This design was run with a modified .lib file in place of the original IHP SG13G2 PDK's. Gate delays, capacitances and power were changed (see the excerpt below), so these are not the results of the original IHP SG13G2. The PDK's .lef, .gds and wire RC files are unchanged.

## src/rtl/string_tx.sv

```systemverilog
// Serialises a packed cell reference {op,row,col} into ASCII bytes ("AB105+") over a valid/ready link.
// Optional terminator byte is enabled by defining STRING_TX_TERM_EN.
module string_tx #(
  parameter logic [7:0] TERM_CHAR = 8'h0D
) (
  input  logic        clk,
  input  logic        rst_n,
  input  logic        start,
  input  logic [21:0] cell_in,
  output logic        busy,
  output logic [7:0]  tx_data,
  output logic        tx_valid,
  input  logic        tx_ready,
  output logic        done,
  output logic        err,
  output logic [2:0]  length
);

  localparam logic [2:0] S_IDLE    = 3'd0;
  localparam logic [2:0] S_CHECK   = 3'd1;
  localparam logic [2:0] S_COL_DIV = 3'd2;
  localparam logic [2:0] S_ROW_HUN = 3'd3;
  localparam logic [2:0] S_ROW_TEN = 3'd4;
  localparam logic [2:0] S_EMIT    = 3'd5;
  localparam logic [2:0] S_FIN     = 3'd6;

  logic [2:0] r_state;
  logic [9:0] r_col;   // column remainder after the base-26 division
  logic [4:0] r_q;     // high-letter quotient (0..26)
  logic [9:0] r_row;   // row remainder; ends as the units digit
  logic [3:0] r_hun;
  logic [3:0] r_ten;
  logic [1:0] r_op;
  logic [2:0] r_slot;
  logic       r_valid;
  logic [2:0] r_len;
  logic       r_err;

  logic [7:0][7:0] w_byte;
  logic [6:0]      w_en;
  logic [2:0]      w_next;
  logic            w_bad;

  // Fixed slot layout: hi, lo, hundreds, tens, units, op, terminator.
  always_comb begin
    w_byte    = '0;
    w_byte[0] = 8'h40 + {3'b000, r_q};
    w_byte[1] = 8'h40 + {3'b000, r_col[4:0]};
    w_byte[2] = 8'h30 + {4'b0000, r_hun};
    w_byte[3] = 8'h30 + {4'b0000, r_ten};
    w_byte[4] = 8'h30 + {4'b0000, r_row[3:0]};
    case (r_op)
      2'd0:    w_byte[5] = 8'h2F;
      2'd1:    w_byte[5] = 8'h5C;
      2'd2:    w_byte[5] = 8'h2B;
      default: w_byte[5] = 8'h00;
    endcase
    w_byte[6] = TERM_CHAR;
  end

  always_comb begin
    w_en[0] = (r_q != 5'd0);
    w_en[1] = 1'b1;
    w_en[2] = (r_hun != 4'd0);
    w_en[3] = (r_hun != 4'd0) || (r_ten != 4'd0);
    w_en[4] = 1'b1;
    w_en[5] = (r_op != 2'd3);
`ifdef STRING_TX_TERM_EN
    w_en[6] = 1'b1;
`else
    w_en[6] = 1'b0;
`endif
  end

  // Lowest enabled slot above the current one; 7 means the string is complete.
  always_comb begin
    w_next = 3'd7;
    for (int i = 6; i >= 0; i--)
      if (w_en[i] && (3'(i) > r_slot)) w_next = 3'(i);
  end

  assign w_bad = (r_col == 10'd0) || (r_col > 10'd702) || (r_row > 10'd999);

  always_ff @(posedge clk or negedge rst_n) begin
    if (!rst_n) begin
      r_state <= S_IDLE;
      r_col   <= '0;
      r_q     <= '0;
      r_row   <= '0;
      r_hun   <= '0;
      r_ten   <= '0;
      r_op    <= '0;
      r_slot  <= '0;
      r_valid <= 1'b0;
      r_len   <= '0;
      r_err   <= 1'b0;
    end else begin
      case (r_state)
        S_IDLE: begin
          r_len <= '0;
          r_err <= 1'b0;
          if (start) begin
            r_col   <= cell_in[9:0];
            r_row   <= cell_in[19:10];
            r_op    <= cell_in[21:20];
            r_q     <= '0;
            r_hun   <= '0;
            r_ten   <= '0;
            r_slot  <= '0;
            r_state <= S_CHECK;
          end
        end
        S_CHECK: begin
          if (w_bad) begin
            r_err   <= 1'b1;
            r_state <= S_FIN;
          end else begin
            r_state <= S_COL_DIV;
          end
        end
        // Each stage leaves on its last subtraction so the worst case fits 45 cycles.
        S_COL_DIV: begin
          if (r_col > 10'd26) begin
            r_col <= r_col - 10'd26;
            r_q   <= r_q + 5'd1;
            if (r_col <= 10'd52) r_state <= S_ROW_HUN;
          end else begin
            r_state <= S_ROW_HUN;
          end
        end
        S_ROW_HUN: begin
          if (r_row >= 10'd100) begin
            r_row <= r_row - 10'd100;
            r_hun <= r_hun + 4'd1;
            if (r_row < 10'd200) r_state <= S_ROW_TEN;
          end else begin
            r_state <= S_ROW_TEN;
          end
        end
        S_ROW_TEN: begin
          if (r_row >= 10'd10) begin
            r_row <= r_row - 10'd10;
            r_ten <= r_ten + 4'd1;
          end
          if (r_row < 10'd20) begin
            r_state <= S_EMIT;
            r_valid <= 1'b1;
            r_slot  <= (r_q != 5'd0) ? 3'd0 : 3'd1;
          end
        end
        S_EMIT: begin
          if (tx_ready) begin
            r_len <= r_len + 3'd1;
            if (w_next == 3'd7) begin
              r_valid <= 1'b0;
              r_state <= S_FIN;
            end else begin
              r_slot <= w_next;
            end
          end
        end
        S_FIN:   r_state <= S_IDLE;
        default: r_state <= S_IDLE;
      endcase
    end
  end

  assign busy     = (r_state != S_IDLE) && (r_state != S_FIN);
  assign done     = (r_state == S_FIN);
  assign err      = done & r_err;
  assign length   = done ? r_len : 3'd0;
  assign tx_valid = r_valid;
  assign tx_data  = r_valid ? w_byte[r_slot] : 8'h00;

endmodule

```

## config.mk

```make
export PLATFORM = ihp-sg13g2
export DESIGN_NAME = string_tx
export DESIGN_NICKNAME = d
export VERILOG_FILES = /design/src/rtl/string_tx.sv
export SDC_FILE = /design/constraint.sdc
export NUM_CORES = 1
export LEC_CHECK = 0
export ABC_CLOCK_PERIOD_IN_PS = 3000
export BUFFER_PORTS_ARGS = -buffer_cell sg13g2_buf_2
export CAP_MARGIN = 20
export CORE_MARGIN = 22
export CORE_UTILIZATION = 60
export CTS_CLUSTER_DIAMETER = 100
export DETAILED_ROUTE_END_ITERATION = 8
export LIB_FILES = /design/modified/sg13g2_stdcell_typ_1p20V_25C.lib
export PLACE_DENSITY_LB_ADDON = 0.08
export SLEW_MARGIN = 15
export SYNTH_ARGS = -nofsm -noshare
export SYNTH_HDL_FRONTEND = slang
export SYNTH_SLANG_ARGS = --single-unit
```

## constraint.sdc

```tcl
create_clock -name clk -period 3 [get_ports clk]
set_input_delay 0.6 -clock clk [delete_from_list [all_inputs] [get_ports clk]]
set_output_delay 0.6 -clock clk [all_outputs]
set_load 0.01 [all_outputs]
```

## ihp-sg13g2_excerpts/config.mk

```make
# Excerpt of ihp-sg13g2/config.mk
# The design's config.mk overrides what is set with ?=.
export DONT_USE_CELLS += \
sg13g2_lgcp_1 \
sg13g2_sighold \
sg13g2_slgcp_1 \
sg13g2_dfrbp_2
export IO_PLACER_V ?= Metal2
export IO_PLACER_H ?= Metal3
export MIN_ROUTING_LAYER    ?= Metal2
export MAX_ROUTING_LAYER    ?= Metal5
```

## ihp-sg13g2_excerpts/tech.lef

```lef
# Excerpt of ihp-sg13g2/lef/sg13g2_tech.lef
LAYER Metal1
  TYPE ROUTING ;
  DIRECTION HORIZONTAL ;
  PITCH 0.42 ;
  WIDTH 0.16 ;
END Metal1
LAYER Metal2
  TYPE ROUTING ;
  DIRECTION VERTICAL ;
  PITCH 0.48 ;
  WIDTH 0.20 ;
END Metal2
LAYER Metal3
  TYPE ROUTING ;
  DIRECTION HORIZONTAL ;
  PITCH 0.42 ;
  WIDTH 0.20 ;
END Metal3
LAYER Metal4
  TYPE ROUTING ;
  DIRECTION VERTICAL ;
  PITCH 0.48 ;
  WIDTH 0.20 ;
END Metal4
LAYER Metal5
  TYPE ROUTING ;
  DIRECTION HORIZONTAL ;
  PITCH 0.42 ;
  WIDTH 0.20 ;
END Metal5
# Excerpt of ihp-sg13g2/lef/sg13g2_stdcell.lef
SITE CoreSite
  CLASS CORE ;
  SIZE 0.48 BY 3.78 ;
END CoreSite
```

## ihp-sg13g2_excerpts/setRC.tcl

```tcl
# Excerpt of ihp-sg13g2/setRC.tcl
# Resistance in kohm and capacitance in pF, per um of wire. Final timing uses extracted values instead.
set_layer_rc -layer Metal2 -resistance 2.53519E-03 -capacitance 1.69121E-04
set_layer_rc -layer Metal3 -resistance 1.54329E-03 -capacitance 1.82832E-04
set_layer_rc -layer Metal4 -resistance 6.31424E-04 -capacitance 1.66454E-04
set_layer_rc -layer Metal5 -resistance 6.84051E-04 -capacitance 8.57431E-05
set_wire_rc -signal -resistance 2.07259E-03 -capacitance 1.73072E-04
set_wire_rc -clock -resistance 2.48603E-03 -capacitance 1.44812E-04
```

## ihp-sg13g2_excerpts/modified/cells.lib

```liberty
/* Modified .lib (not the original IHP SG13G2 values) */
/* An excerpt, not the whole library; the values are the modified ones that the flow read. It holds,
   for a selection of cell families, the type with the most instances after synthesis (run 1). Some
   cells of the worst setup path after layout (run 1) are included. Delay tables are given for some
   arcs of that path, cut to the rows and columns near its slews and loads. The other tables are
   samples, cut to their first index points. Everything else is left out. */
/* /design/modified/sg13g2_stdcell_typ_1p20V_25C.lib (modified) */
library (sg13g2_stdcell_typ_1p20V_25C) {
  delay_model : table_lookup;
  capacitive_load_unit (1,pf);
  leakage_power_unit : "1pW";
  time_unit : "1ns";
  voltage_unit : "1V";
  input_threshold_pct_fall : 50;
  input_threshold_pct_rise : 50;
  nom_voltage : 1.2;
  output_threshold_pct_fall : 50;
  output_threshold_pct_rise : 50;
  slew_lower_threshold_pct_fall : 20;
  slew_lower_threshold_pct_rise : 20;
  slew_upper_threshold_pct_fall : 80;
  slew_upper_threshold_pct_rise : 80;
  power_lut_template (POWER_7x7ds1) {
    variable_1 : input_transition_time;
    variable_2 : total_output_net_capacitance;
  }
  lu_table_template (TIMING_DELAY_7x7ds1) {
    variable_1 : input_net_transition;
    variable_2 : total_output_net_capacitance;
  }
  power_lut_template (passive_POWER_7x1ds1) {
    variable_1 : input_transition_time;
  }
  cell (sg13g2_a21oi_1) {
    area : 9.072;
    cell_leakage_power : 104.174;
    pin (Y) {
      direction : "output";
      function : "!((A1*A2)+B1)";
      timing () {
        related_pin : "A2";
        timing_sense : negative_unate;
        timing_type : combinational;
        cell_rise (TIMING_DELAY_7x7ds1) {
          index_1 ("0.0186, 0.0966");
          index_2 ("0.001, 0.0234");
          values ( \
            "0.0780226, 0.26476", \
            "0.118037, 0.311885" \
          );
        }
      }
    }
    pin (A1) {
      direction : "input";
      capacitance : 0.00244128;
    }
    pin (A2) {
      direction : "input";
      capacitance : 0.00247009;
    }
    pin (B1) {
      direction : "input";
      capacitance : 0.00233141;
    }
  }
  cell (sg13g2_and2_1) {
    area : 9.072;
    cell_leakage_power : 145.867;
    pin (X) {
      direction : "output";
      function : "(A*B)";
      timing () {
        related_pin : "A";
        timing_sense : positive_unate;
        timing_type : combinational;
        cell_rise (TIMING_DELAY_7x7ds1) {
          index_1 ("0.0186, 0.0966");
          index_2 ("0.001, 0.0234, 0.039");
          values ( \
            "0.0636456, 0.129679, 0.171634", \
            "0.0945477, 0.161515, 0.203397" \
          );
        }
      }
    }
    pin (A) {
      direction : "input";
      capacitance : 0.00264426;
    }
    pin (B) {
      direction : "input";
      capacitance : 0.00263756;
    }
  }
  cell (sg13g2_buf_1) {
    area : 7.2576;
    cell_leakage_power : 61.7775;
    pin (X) {
      direction : "output";
      function : "A";
      timing () {
        related_pin : "A";
        timing_sense : positive_unate;
        timing_type : combinational;
        cell_fall (TIMING_DELAY_7x7ds1) {
          index_1 ("0.0186, 0.0966, 0.174");
          index_2 ("0.001, 0.0234, 0.039, 0.0648");
          values ( \
            "0.0500634, 0.102496, 0.135635, 0.19016", \
            "0.0812072, 0.135029, 0.168231, 0.222799", \
            "0.10015, 0.155291, 0.188596, 0.243309" \
          );
        }
      }
    }
    pin (A) {
      direction : "input";
      capacitance : 0.00230866;
    }
  }
  cell (sg13g2_buf_2) {
    area : 9.072;
    pin (X) {
      direction : "output";
      function : "A";
      timing () {
        related_pin : "A";
        timing_sense : positive_unate;
        timing_type : combinational;
        cell_rise (TIMING_DELAY_7x7ds1) {
          index_1 ("0.0966, 0.174, 0.3294");
          index_2 ("0.001, 0.0468");
          values ( \
            "0.088833, 0.156487", \
            "0.111846, 0.180908", \
            "0.145152, 0.218231" \
          );
        }
      }
    }
    pin (A) {
      direction : "input";
      capacitance : 0.00267165;
    }
  }
  cell (sg13g2_dfrbpq_1) {
    area : 48.9888;
    cell_leakage_power : 326.73;
    pin (Q) {
      direction : "output";
      function : "IQ";
      timing () {
        related_pin : "CLK";
        timing_sense : non_unate;
        timing_type : rising_edge;
        cell_fall (TIMING_DELAY_7x7ds1) {
          index_1 ("0.0186, 0.0966, 0.174");
          index_2 ("0.001, 0.0234");
          values ( \
            "0.246856, 0.334589", \
            "0.30703, 0.394965", \
            "0.347483, 0.435371" \
          );
        }
      }
    }
    pin (CLK) {
      direction : "input";
      capacitance : 0.00210496;
      internal_power () {
        rise_power (passive_POWER_7x1ds1) {
          index_1 ("0.0186, 0.0966");
          values ( \
            "0.0106049, 0.0102341" \
          );
        }
      }
    }
    pin (D) {
      direction : "input";
      capacitance : 0.00107891;
    }
    pin (RESET_B) {
      direction : "input";
      capacitance : 0.00386586;
    }
    ff (IQ,IQN) {
      clear : "RESET_B'";
      clocked_on : "CLK";
      next_state : "D";
    }
  }
  cell (sg13g2_inv_1) {
    area : 5.4432;
    cell_leakage_power : 66.1534;
    pin (Y) {
      direction : "output";
      function : "!(A)";
      timing () {
        related_pin : "A";
        timing_sense : negative_unate;
        timing_type : combinational;
        cell_rise (TIMING_DELAY_7x7ds1) {
          index_1 ("0.0186, 0.0966, 0.174");
          index_2 ("0.001, 0.0234");
          values ( \
            "0.0217986, 0.0899907", \
            "0.0422234, 0.135022", \
            "0.0524269, 0.170692" \
          );
        }
      }
    }
    pin (A) {
      direction : "input";
      capacitance : 0.0025807;
    }
  }
  cell (sg13g2_mux2_1) {
    area : 18.144;
    cell_leakage_power : 135.486;
    pin (X) {
      direction : "output";
      function : "(!S*A0)+(S*A1)";
      timing () {
        related_pin : "A0";
        timing_sense : positive_unate;
        timing_type : combinational;
        cell_rise (TIMING_DELAY_7x7ds1) {
          index_1 ("0.0186, 0.0966");
          index_2 ("0.001, 0.0234, 0.039");
          values ( \
            "0.074652, 0.141382, 0.183326", \
            "0.108209, 0.175254, 0.217289" \
          );
        }
      }
    }
    pin (A0) {
      direction : "input";
      capacitance : 0.002002;
    }
    pin (A1) {
      direction : "input";
      capacitance : 0.00207692;
    }
    pin (S) {
      direction : "input";
      capacitance : 0.00363622;
    }
  }
  cell (sg13g2_nand2_1) {
    area : 7.2576;
    cell_leakage_power : 40.6228;
    pin (Y) {
      direction : "output";
      function : "!(A*B)";
      timing () {
        related_pin : "A";
        timing_sense : negative_unate;
        timing_type : combinational;
        cell_fall (TIMING_DELAY_7x7ds1) {
          index_1 ("0.0186, 0.0966, 0.174");
          index_2 ("0.001, 0.0234");
          values ( \
            "0.0482389, 0.198627", \
            "0.0846899, 0.264958", \
            "0.105236, 0.321917" \
          );
        }
      }
      internal_power () {
        related_pin : "B";
        rise_power (POWER_7x7ds1) {
          index_1 ("0.0186, 0.0966, 0.174");
          index_2 ("0.001, 0.0234");
          values ( \
            "0.00214833, 0.00231082", \
            "0.00198032, 0.00216089", \
            "0.00210844, 0.00209298" \
          );
        }
      }
    }
    pin (A) {
      direction : "input";
      capacitance : 0.00279935;
    }
    pin (B) {
      direction : "input";
      capacitance : 0.00288878;
    }
  }
  cell (sg13g2_nor2_1) {
    area : 7.2576;
    cell_leakage_power : 69.6557;
    pin (Y) {
      direction : "output";
      function : "!(A+B)";
      timing () {
        related_pin : "A";
        timing_sense : negative_unate;
        timing_type : combinational;
        cell_rise (TIMING_DELAY_7x7ds1) {
          index_1 ("0.0186, 0.0966, 0.174");
          index_2 ("0.001, 0.0234, 0.039");
          values ( \
            "0.0486596, 0.200584, 0.304727", \
            "0.0761083, 0.236686, 0.34118", \
            "0.0910229, 0.268187, 0.374014" \
          );
        }
      }
    }
    pin (A) {
      direction : "input";
      capacitance : 0.00237173;
    }
    pin (B) {
      direction : "input";
      capacitance : 0.00227687;
    }
  }
  cell (sg13g2_o21ai_1) {
    area : 9.072;
    cell_leakage_power : 86.1152;
    pin (Y) {
      direction : "output";
      function : "!((A1+A2)*B1)";
      timing () {
        related_pin : "A2";
        timing_sense : negative_unate;
        timing_type : combinational;
        cell_fall (TIMING_DELAY_7x7ds1) {
          index_1 ("0.0186, 0.0966, 0.174, 0.3294");
          index_2 ("0.001, 0.0234, 0.039");
          values ( \
            "0.0471869, 0.160408, 0.237432", \
            "0.0750787, 0.202489, 0.280508", \
            "0.0903256, 0.237182, 0.3189", \
            "0.108362, 0.293051, 0.384607" \
          );
        }
      }
      internal_power () {
        related_pin : "B1";
        rise_power (POWER_7x7ds1) {
          index_1 ("0.0186, 0.0966");
          index_2 ("0.001, 0.0234, 0.039");
          values ( \
            "0.00269278, 0.00350936, 0.00349724", \
            "0.00244892, 0.00313407, 0.00319603" \
          );
        }
      }
    }
    pin (A1) {
      direction : "input";
      capacitance : 0.00279839;
    }
    pin (A2) {
      direction : "input";
      capacitance : 0.0027727;
    }
    pin (B1) {
      direction : "input";
      capacitance : 0.00266399;
    }
  }
  cell (sg13g2_or2_1) {
    area : 9.072;
    cell_leakage_power : 62.0433;
    pin (X) {
      direction : "output";
      function : "(A+B)";
      timing () {
        related_pin : "A";
        timing_sense : positive_unate;
        timing_type : combinational;
        cell_rise (TIMING_DELAY_7x7ds1) {
          index_1 ("0.0186, 0.0966");
          index_2 ("0.001, 0.0234");
          values ( \
            "0.0512937, 0.11133", \
            "0.0851127, 0.145625" \
          );
        }
      }
    }
    pin (A) {
      direction : "input";
      capacitance : 0.00192563;
    }
    pin (B) {
      direction : "input";
      capacitance : 0.00179175;
    }
  }
  cell (sg13g2_tielo) {
    area : 7.2576;
    cell_leakage_power : 32.9734;
    pin (L_LO) {
      direction : "output";
      function : "0";
    }
  }
  cell (sg13g2_xor2_1) {
    area : 14.5152;
    cell_leakage_power : 182.969;
    pin (X) {
      direction : "output";
      function : "(A^B)";
      timing () {
        related_pin : "A";
        timing_sense : non_unate;
        timing_type : combinational;
        cell_rise (TIMING_DELAY_7x7ds1) {
          index_1 ("0.0186, 0.0966, 0.174");
          index_2 ("0.001, 0.0234, 0.039");
          values ( \
            "0.0552026, 0.179227, 0.264171", \
            "0.0820992, 0.210341, 0.295561", \
            "0.098559, 0.236532, 0.322466" \
          );
        }
      }
    }
    pin (A) {
      direction : "input";
      capacitance : 0.00591763;
    }
    pin (B) {
      direction : "input";
      capacitance : 0.00528968;
    }
  }
}
```

# results with the modified .lib
## Cells and area after synthesis (run 1), for the excerpt's cell types

Instances and area:

| library cell | number | area of all instances (um^2) |
|---|---|---|
| o21ai_1 | 61 | 553.4 |
| dfrbpq_1 | 46 | 2,253.5 |
| nand2_1 | 33 | 239.5 |
| nor2_1 | 32 | 232.2 |
| inv_1 | 25 | 136.1 |
| and2_1 | 22 | 199.6 |
| a21oi_1 | 21 | 190.5 |
| buf_1 | 17 | 123.4 |
| mux2_1 | 10 | 181.4 |
| buf_2 | 10 | 90.7 |
| or2_1 | 10 | 90.7 |
| xor2_1 | 3 | 43.5 |
| tielo | 1 | 7.3 |
| types not in the excerpt (24) | 167 | 2,000.6 |
| total | 458 | 6,342.4 |

## Slew, load and delay along the final worst setup path (run 1)

Loads are pin plus wire capacitance. Wire resistance can move a delay away from a plain table lookup.

- Path type: flip-flop to output port
- Launch clock arrival: 0.2128 ns

Arcs:

| library cell | pins | edge in and out | wire delay to the input (ns) | input transition (ns) | load (pF) | arc delay (ns) | arrival at the output (ns) |
|---|---|---|---|---|---|---|---|
| dfrbpq_1 | CLK to Q | rise to fall | 0.0000 | 0.0403 | 0.0067 | 0.2858 | 0.4986 |
| buf_1 | A to X | fall to fall | 0.0001 | 0.0476 | 0.0384 | 0.1460 | 0.6446 |
| buf_1 | A to X | fall to fall | 0.0006 | 0.1179 | 0.0274 | 0.1490 | 0.7943 |
| inv_1 | A to Y | fall to rise | 0.0001 | 0.0867 | 0.0232 | 0.1284 | 0.9228 |
| nand2_1 | A to Y | rise to fall | 0.0001 | 0.1130 | 0.0099 | 0.1634 | 1.0864 |
| o21ai_1 | A2 to Y | fall to rise | 0.0001 | 0.1280 | 0.0050 | 0.1522 | 1.2386 |
| o21ai_1 | A2 to Y | rise to fall | 0.0000 | 0.1183 | 0.0031 | 0.0916 | 1.3302 |
| a21oi_1 | A2 to Y | fall to rise | 0.0000 | 0.0618 | 0.0048 | 0.1327 | 1.4629 |
| buf_2 | A to X | rise to rise | 0.0001 | 0.1120 | 0.0136 | 0.1121 | 1.5750 |

- Arrival time: 1.5752 ns
- Data required time: 2.4000 ns
- Slack: 0.8248 ns

# results with the modified .lib
==> flow_summary.ini, run 1 <==
[outcome]
outcome = complete, no violations

[global_routing]
gr-usage-all-layers_pct = 8.29
grt_antenna_before_repair = 0
pin_count_of_the_biggest_net_entering_global_routing = 9
grt_overflow = 0
number_of_global_route_vias_before_repair = 3334
grt_pass1_wl_um = 20500

[yosys]
yosysSeqAreaShare_pct = 35.5
ys_warn_count = 1
synth.cells.most_frequent = o21ai_1, dfrbpq_1, nand2_1
ys_dominant_reg_cell = dfrbpq_1
post_synth_instance_area_mm2 = 0.00634
synth_top_area_share_pct = 35.5
postSynthNetCount = 484
count_of_mapped_cells_out_of_synthesis = 458
synth_area_per_cell_um2 = 13.8
yosysTopAreaCell = dfrbpq_1
yosys.cell_types.count = 37
synth_most_common_cell = o21ai_1
synthesis_stage_register_bit_count = 46
synth.top_cells.by_area = dfrbpq_1, o21ai_1, nand3_1

[setup_path]
cp-end-kind = output pin
critical-path-top-delay-family = buffers and inverters
criticalPathCategory = register to output pin
timing.critical_path.arrival_ps = 1580
worstPathMaxFanout = 8
start_kind = register
critical_path.cell_chain = buf_1 > buf_1 > inv_1 > nand2_1 > o21ai_1 > o21ai_1 > a21oi_1 > buf_2
timing.critical_path.required_ps = 2400
slowest_stage = dfrbpq_1
number_of_buffer_and_inverter_instances_along_the_worst_setup_path = 4
critical_path.max_stage_delay_ps = 290

[floorplan]
floorplan.tapcells = 0
fp.dieW_um = 147
design.core.area_mm2 = 0.0105
start_util_pct = 60.5
die_height_um = 147
floorplan.rows = 27
floorplan.io_pins = 41
fp.dieArea_mm2 = 0.0216

[clock_network]
cts_hold_buffers = 0
cts_setup_buffers = 0
tritoncts = built
cts-resized-gates = 0
numClockSinks = 46
clk_path_buf_depth = 2
clkLatencyLatePin_ps = 210
buffer_cell_driving_the_clock_tree_root = buf_4
tritoncts.num_buffers = 9
clk_pin_slew_ps = 40
number_of_levels_in_the_clock_h_tree = 3

[detailed_routing]
route.vias.total = 3365
routed_wirelength_um = 12800
metal3_wirelength_um = 5630
post_detailed_route_drc_marker_count = 0
drtPass1Iterations = 5
post_drt_via_cell_ratio = 6.78
wl_metal4_um = 634
ant_nets = 0
wl_metal2_um = 6500
drt_first_iter_violations = 325
avgRoutedWirePerCell_um = 25.8

[sta]
fanout_violations = 0
setup_repair_after_global_routing_missed_its_margin = false
timing.setup.tns_ps = 0
slew-limit-headroom_pct = 78.2
min_period_ps = 2180
worst_clock_skew_ps = 5.16
slew_violations = 0
final.period_utilization_pct = 72.5
transition_time_at_the_pin_with_the_least_slew_margin_ps = 548
max_freq_mhz = 460
hold_viol_final = 0
final-setup-viol-count = 0

[power]
power.total_mw = 1.05
vdd.ir_drop.worst_mv = 1.54
power_density_of_the_placed_cells_mw_per_mm2 = 161
switchingPower_uw = 136
power_report.internal_total_uw = 914
power_frac_clock_pct = 26.2
power.switching_fraction_pct = 12.9
power.leakage_nw = 165
seq_power_share_pct = 71.7
share_of_power_burned_in_combinational_logic_pct = 2.2

[cells_and_area]
stdcell_area_mm2 = 0.00653
areaGrowthSynthToFinish_pct = 2.89
multi_input_comb_area_mm2 = 0.00340
diodes = 0
layout-drive-gt1-share_pct = 12.7
fin_util_pct = 62.3
nFillCells = 602
finalNetCount = 522
area.sequential_mm2 = 0.00225

[placed_design]
place.gp.congestion = 0.510
placement.io_buffers = 39
post_dp_cell_area_mm2 = 0.00638
place_hpwl_um = 10100

[run]
drv.max_cap_violation_count = 0

[worst_hold_path]
hold_path.class = register to register
[kinds of logic (layout without fill, tap and decap cells)]
family	count (synthesis)	count (layout)	share of synthesized area [%]
flops	46	46	35.5
buf+inv	69	107	10.8
other cells	1	1	0.114
compound gates	127	127	20.5
simple gates	200	200	29.1
mux	10	10	2.86
xor+xnor	5	5	1.14
[flip-flops by register name, summed over array words and instances, names as in the netlist]
| signal | flops |
|---|---|
| tx_valid | 1 |
| r_col | 10 |
| r_op | 2 |
| r_state | 3 |
| r_hun | 4 |
| r_err | 1 |
| r_row | 10 |
| r_slot | 3 |
| r_len | 3 |
| r_q | 5 |
| r_ten | 4 |
[stage by stage]
step           hold slack [ps]  setup WS (ps)  cells
6_report                   443            825    496
5_1_grt                    476            650    496
4_1_cts                    451            824    496
3_5_place_dp               433           1010    485
3_3_place_gp               423           1040    485
2_1_floorplan              407           1380    458
[power by group through the flow]
stage	Clock, mW	Sequential (mW)	Combinational [mW]
finish	0.275	0.752	0.0229
global route	0.303	0.751	0.0252
global placement	0	0.761	0.0230
CTS	0.279	0.752	0.0232
detailed placement	0	0.761	0.0231
floorplan	0	0.761	0.00122
[per-layer routing]
layer | share of wire [%] | GRT usage, %
Metal2 | 51 | 20.6
Metal3 | 44 | 13.1
Metal4 | 5.0 | 0.390
Metal5 | 0.18 | 0
[cells in the final DEF, fill, tap and decap left out, types with 4 or more instances in the layout]
master / instances
buf_4: 9
nand3_1: 28
nand2b_1: 8
a22oi_1: 19
a21o_1: 15
and3_1: 4
a21oi_1: 21
dfrbpq_1: 46
inv_1: 25
nand2_1: 33
nor4_1: 7
buf_2: 39
or3_1: 5
nand3b_1: 5
nor2_2: 4
buf_1: 33
o21ai_1: 61
nor2_1: 32
mux2_1: 10
or2_1: 10
nor2b_1: 9
a221oi_1: 9
nand4_1: 7
nor3_1: 16
and2_1: 22
[cell type report]
cell class / instances / area share, %
Clock buffer: 11 / 2.22
Inverter: 26 / 2.20
Sequential cell: 46 / 34.5
Timing Repair Buffer: 70 / 8.87
Multi-Input combinational cell: 342 / 52.1
Tie cell: 1 / 0.111
[worst paths after layout]
| check | to | startpoint | slack (ps) | cells past startpoint |
|---|---|---|---|---|
| hold reg to reg | r_row[0] | r_row[0] | 440 | 1 |
| hold / removal | r_row[0] | r_row[0] | 440 | 1 |
| min in group asynchronous | r_ten[2] | rst_n | 660 | 1 |
| setup / recovery | tx_data[0] | r_slot[2] | 820 | 8 |
| max in group asynchronous | r_q[2] | rst_n | 1630 | 4 |
| setup reg to reg | r_row[2] | r_state[2] | 950 | 7 |
Power figures use the tool's default switching activity.
==> run 2, diff against run 1 <==
ABC_CLOCK_PERIOD_IN_PS = 2000   (was 3000)
CORE_UTILIZATION = 54   (was 60)
clock period = 2 ns   (was 3 ns; I/O delays follow)
# results with the modified .lib
==> flow_summary.ini, run 2 (same netlist as run 1, synthesis figures left out) <==
[outcome]
outcome = complete, no violations

[clock_network]
buffer_cell_driving_the_clock_tree_root = buf_4
cts-resized-gates = 0
clk_pin_slew_ps = 50
clk_path_buf_depth = 2
cts_setup_buffers = 0
cts_hold_buffers = 0
numClockSinks = 46
tritoncts.num_buffers = 9
tritoncts = built
number_of_levels_in_the_clock_h_tree = 3
clkLatencyLatePin_ps = 220

[power]
power_frac_clock_pct = 26.4
vdd.ir_drop.worst_mv = 2.50
power.leakage_nw = 193
power_density_of_the_placed_cells_mw_per_mm2 = 238
power_report.internal_total_mw = 1.37
switchingPower_uw = 210
power.total_mw = 1.58
power.switching_fraction_pct = 13.2
seq_power_share_pct = 71.4
share_of_power_burned_in_combinational_logic_pct = 2.2

[setup_path]
slowest_stage = dfrbpq_2
critical_path.max_stage_delay_ps = 370
cp-end-kind = output pin
criticalPathCategory = register to output pin
timing.critical_path.arrival_ps = 1440
critical_path.cell_chain = buf_1 > nand2b_1 > o21ai_1 > a221oi_1 > a21oi_1 > nor2_1 > buf_2
start_kind = register
worstPathMaxFanout = 7
timing.critical_path.required_ps = 1600

[cells_and_area]
reg_top3 = r_col x10, r_row x10, r_q x5
layout-drive-gt1-share_pct = 13.3
diodes = 0
mostFrequentLayoutCell = o21ai_1
stdcell_area_mm2 = 0.00665
layout.cells.most_common_list = o21ai_1, buf_1, dfrbpq_1
finalNetCount = 537
areaGrowthSynthToFinish_pct = 4.78

[detailed_routing]
wl_metal4_um = 736
metal3_wirelength_um = 6070
wl_metal2_um = 6750
routed_wirelength_um = 13600
post_drt_via_cell_ratio = 6.82
drtPass1Iterations = 4
drt_first_iter_violations = 279
post_detailed_route_drc_marker_count = 0
route.vias.total = 3484
ant_nets = 0
avgRoutedWirePerCell_um = 26.5

[floorplan]
die_height_um = 152
fp.dieW_um = 152
start_util_pct = 55.5
floorplan.io_pins = 41
floorplan.tapcells = 0
design.core.area_mm2 = 0.0114
floorplan.rows = 28
fp.dieArea_mm2 = 0.0232

[sta]
max_freq_mhz = 542
hold_viol_final = 0
slew-limit-headroom_pct = 86.0
fanout_violations = 0
setup_repair_after_global_routing_missed_its_margin = true
slew_violations = 0
transition_time_at_the_pin_with_the_least_slew_margin_ps = 350
min_period_ps = 1840
worst_clock_skew_ps = 6.39
final.period_utilization_pct = 92.2
final-setup-viol-count = 0

[global_routing]
number_of_global_route_vias_before_repair = 3360
grt_overflow = 0
grt_pass1_wl_um = 21500
pin_count_of_the_biggest_net_entering_global_routing = 9
grt_antenna_before_repair = 0
gr-usage-all-layers_pct = 7.95

[placed_design]
place_hpwl_um = 10800
place.gp.congestion = 0.493
placement.io_buffers = 39
post_dp_cell_area_mm2 = 0.00649

[worst_hold_path]
hold_path.class = input pin to register

[run]
drv.max_cap_violation_count = 0
run 2: worst paths after layout:
path,startpoint,to,slack (ps),cells past startpoint
setup / recovery,r_row[3],tx_data[3],160,7
hold / removal,cell_in[20],r_op[0],380,2
setup reg to reg,r_state[1],r_row[5],160,6
hold reg to reg,r_row[0],r_row[0],450,1
max in group asynchronous,rst_n,r_len[1],1070,3
min in group asynchronous,rst_n,r_row[0],430,1
run 2: cell type report:
class,count,area [µm²]
fillers,686,4780
inverters,26,143
multi-input cells,342,3400
flip-flops and latches,46,2260
tie cells,1,7.26
clock buffers,11,145
repair buffers,85,688
run 2: worst max-delay path, delay by kind of cell, from the launching register on:
kind	cells	cell delay (ps)
compound gates	3	400
simple gates	2	220
flops	1	370
buf+inv	2	230
run 2: power groups by stage:
stage	Clock, mW	Sequential, mW	Combinational (mW)
after floorplan	0	1.14	0.00181
after global placement	0	1.14	0.0345
after detailed placement	0	1.14	0.0351
after CTS	0.426	1.13	0.0353
after global routing	0.455	1.13	0.0381
final	0.418	1.13	0.0348
run 2: routing by layer:
metal	share of wire, %	track usage, %
Metal5	0	0
Metal4	5.4	0.196
Metal3	45	12.3
Metal2	50	20.3
run 2: metrics by stage:
step | hold slack [ps] | TNS (ps) | std cells | worst slack [ps] | util (%)
floorplan | 407 | 0 | 458 | 475 | -
global placement | 422 | 0 | 500 | 190 | 56.8
detailed placement | 429 | 0 | 500 | 171 | 56.8
finish | 376 | 0 | 511 | 156 | 58.1
global route | 350 | -2.65 | 511 | -2.65 | 58.1
CTS | 363 | 0 | 511 | 6.77 | 58.0
==> run 3, diff against run 2 <==
ABC_AREA = 1   (was unset)
# results with the modified .lib
==> flow_summary.ini, run 3 <==
[yosys]
postSynthNetCount = 530
yosys.cell_types.count = 30
ys_warn_count = 1
post_synth_instance_area_mm2 = 0.00632
synthesis_stage_register_bit_count = 46
synth_top_area_share_pct = 35.7
count_of_mapped_cells_out_of_synthesis = 504
ys_dominant_reg_cell = dfrbpq_1
synth_area_per_cell_um2 = 12.5
synth_most_common_cell = nor2_1
synth.top_cells.by_area = dfrbpq_1, nor2_1, nor3_1
yosysTopAreaCell = dfrbpq_1
yosysSeqAreaShare_pct = 35.7
synth.cells.most_frequent = nor2_1, inv_1, nor3_1

[cells_and_area]
areaGrowthSynthToFinish_pct = 7.41
diodes = 0
finalNetCount = 590
mostFrequentLayoutCell = nor2_1
stdcell_area_mm2 = 0.00679
layout-drive-gt1-share_pct = 22.0
reg_top3 = r_col x10, r_row x10, r_q x5
layout.cells.most_common_list = nor2_1, inv_1, nor3_1

[power]
power.leakage_nw = 193
vdd.ir_drop.worst_mv = 5.49
power_density_of_the_placed_cells_mw_per_mm2 = 688

[placed_design]
place_hpwl_um = 9990
place.gp.congestion = 0.503
placement.io_buffers = 39
post_dp_cell_area_mm2 = 0.00663
place_worst_setup_slack_ps = 260

[sta]
post_route_worst_hold_slack_ps = 387
fanout_violations = 0
hold_viol_final = 0
slew-limit-headroom_pct = 89.9
max_freq_mhz = 542
timing.setup.tns_ps = 0
final.period_utilization_pct = 92.3
setup_repair_after_global_routing_missed_its_margin = false
worst_slack_ps = 154
worst_clock_skew_ps = 7.52
final-setup-viol-count = 0
min_period_ps = 1850
transition_time_at_the_pin_with_the_least_slew_margin_ps = 253
slew_violations = 0

[floorplan]
floorplan.tapcells = 0
start_util_pct = 55.3
design.core.area_mm2 = 0.0114
floorplan.io_pins = 41
fp.dieArea_mm2 = 0.0232
floorplan.rows = 28
fp.dieW_um = 152
die_height_um = 152

[global_routing]
number_of_global_route_vias_before_repair = 3319
gr-usage-all-layers_pct = 7.36
grt_overflow = 0
grt_antenna_before_repair = 0
pin_count_of_the_biggest_net_entering_global_routing = 9
global_routing_usage_on_metal2_pct = 18.7
globalRoutemetal4Util_pct = 0.138
grt-busiest-layer = Metal2
global_route.usage.metal3_pct = 11.5
grt_pass1_wl_um = 19900

[setup_path]
timing.critical_path.arrival_ps = 1450
timing.critical_path.required_ps = 1600
start_kind = register
worstPathMaxFanout = 8
ff_to_ff_path_depth = 11
worst_setup_slack_for_register_to_register_paths_ps = 300
cp-end-kind = output pin
crit-reg2reg-capture = r_row[8]
r2r_start = r_state[0]
criticalPathCategory = register to output pin

[clock_network]
clk_path_buf_depth = 2
number_of_levels_in_the_clock_h_tree = 3
cts_setup_buffers = 0
buffer_cell_driving_the_clock_tree_root = buf_4
tritoncts = built
numClockSinks = 46
tritoncts.num_buffers = 9
clk_pin_slew_ps = 40
clkLatencyLatePin_ps = 220

[detailed_routing]
ant_nets = 0
avgRoutedWirePerCell_um = 21.8
post_detailed_route_drc_marker_count = 0
routed_wirelength_um = 12300
drt_first_iter_violations = 233
post_drt_via_cell_ratio = 5.87
route.vias.total = 3309
drtPass1Iterations = 4

[worst_hold_path]
hold-path-endpoint = r_col[0]
timing.hold.worst_path_depth = 2
hold_path_startpoint = cell_in[0]
hold_path.class = input pin to register

[outcome]
outcome = complete, no violations

[run]
drv.max_cap_violation_count = 0
==> run 3: how the worst max path moves through the flow <==
stage / start / end / slack (ps) / cells after the start
after detailed placement: r_slot[1] / tx_data[2] / 260 / 5
after global placement: r_slot[1] / tx_data[2] / 260 / 5
after floorplan: r_slot[1] / tx_data[2] / 580 / 5
after global routing: r_slot[1] / tx_data[3] / 5 / 5
after CTS: r_slot[2] / tx_data[0] / 80 / 9
final: r_slot[1] / tx_data[3] / 150 / 5
==> run 3: worst max-delay path: stages, from the launching register on <==
cell      delay [ps]
dfrbpq_2         360
nor2_1           170
buf_1            160
a22oi_1          140
a221oi_1         270
buf_2            140
==> run 3: area by class of cell <==
class                      count  area, µm²
timing repair buffer          65        546
inverter                      89        526
fill                         671       4640
clock buffer                  11        145
sequential                    46       2260
multi-input combinational    352       3310
tie                            1       7.26
==> run 3: timing repair <==
| item | 4_1_cts | 5_1_grt |
|---|---|---|
| resized for setup | 1 | 3 |
| endpoints found under the setup margin | 2 | 3 |
| endpoints found under the hold margin | 0 | 0 |
| hold buffers | 0 | 0 |
==> run 3: report_power, final <==
group	internal (mW)	switching [mW]	total (mW)
Combinational	1.02	1.25	2.27
Clock	0.224	0.192	0.416
Sequential	1.73	0.253	1.98
==> run 3: cells by family after synthesis <==
| family | after synthesis | synth area share, % |
|---|---|---|
| XOR/XNOR | 13 | 2.99 |
| multiplexers | 4 | 1.15 |
| flip-flops | 46 | 35.7 |
| other | 1 | 0.115 |
| AO/OA/AOI/OAI | 79 | 12.4 |
| AND/OR/NAND/NOR | 256 | 35.7 |
| buffers and inverters | 105 | 12.0 |
==> run 3: metrics by stage <==
stage,utilization [%],instances,power [mW]
6_report,59.4,564,4.67
5_1_grt,59.4,564,5.03
4_1_cts,59.3,564,4.68
3_5_place_dp,58.0,553,4.25
3_3_place_gp,58.0,553,4.23
2_1_floorplan,-,504,3.75
==> run 3: metal layers <==
metal	part of all wire, %	vias up	wire [µm]
Metal1	-	1752	-
Metal4	3.8	0	467
Metal3	44	80	5430
Metal2	52	1477	6420
Metal5	0	-	0
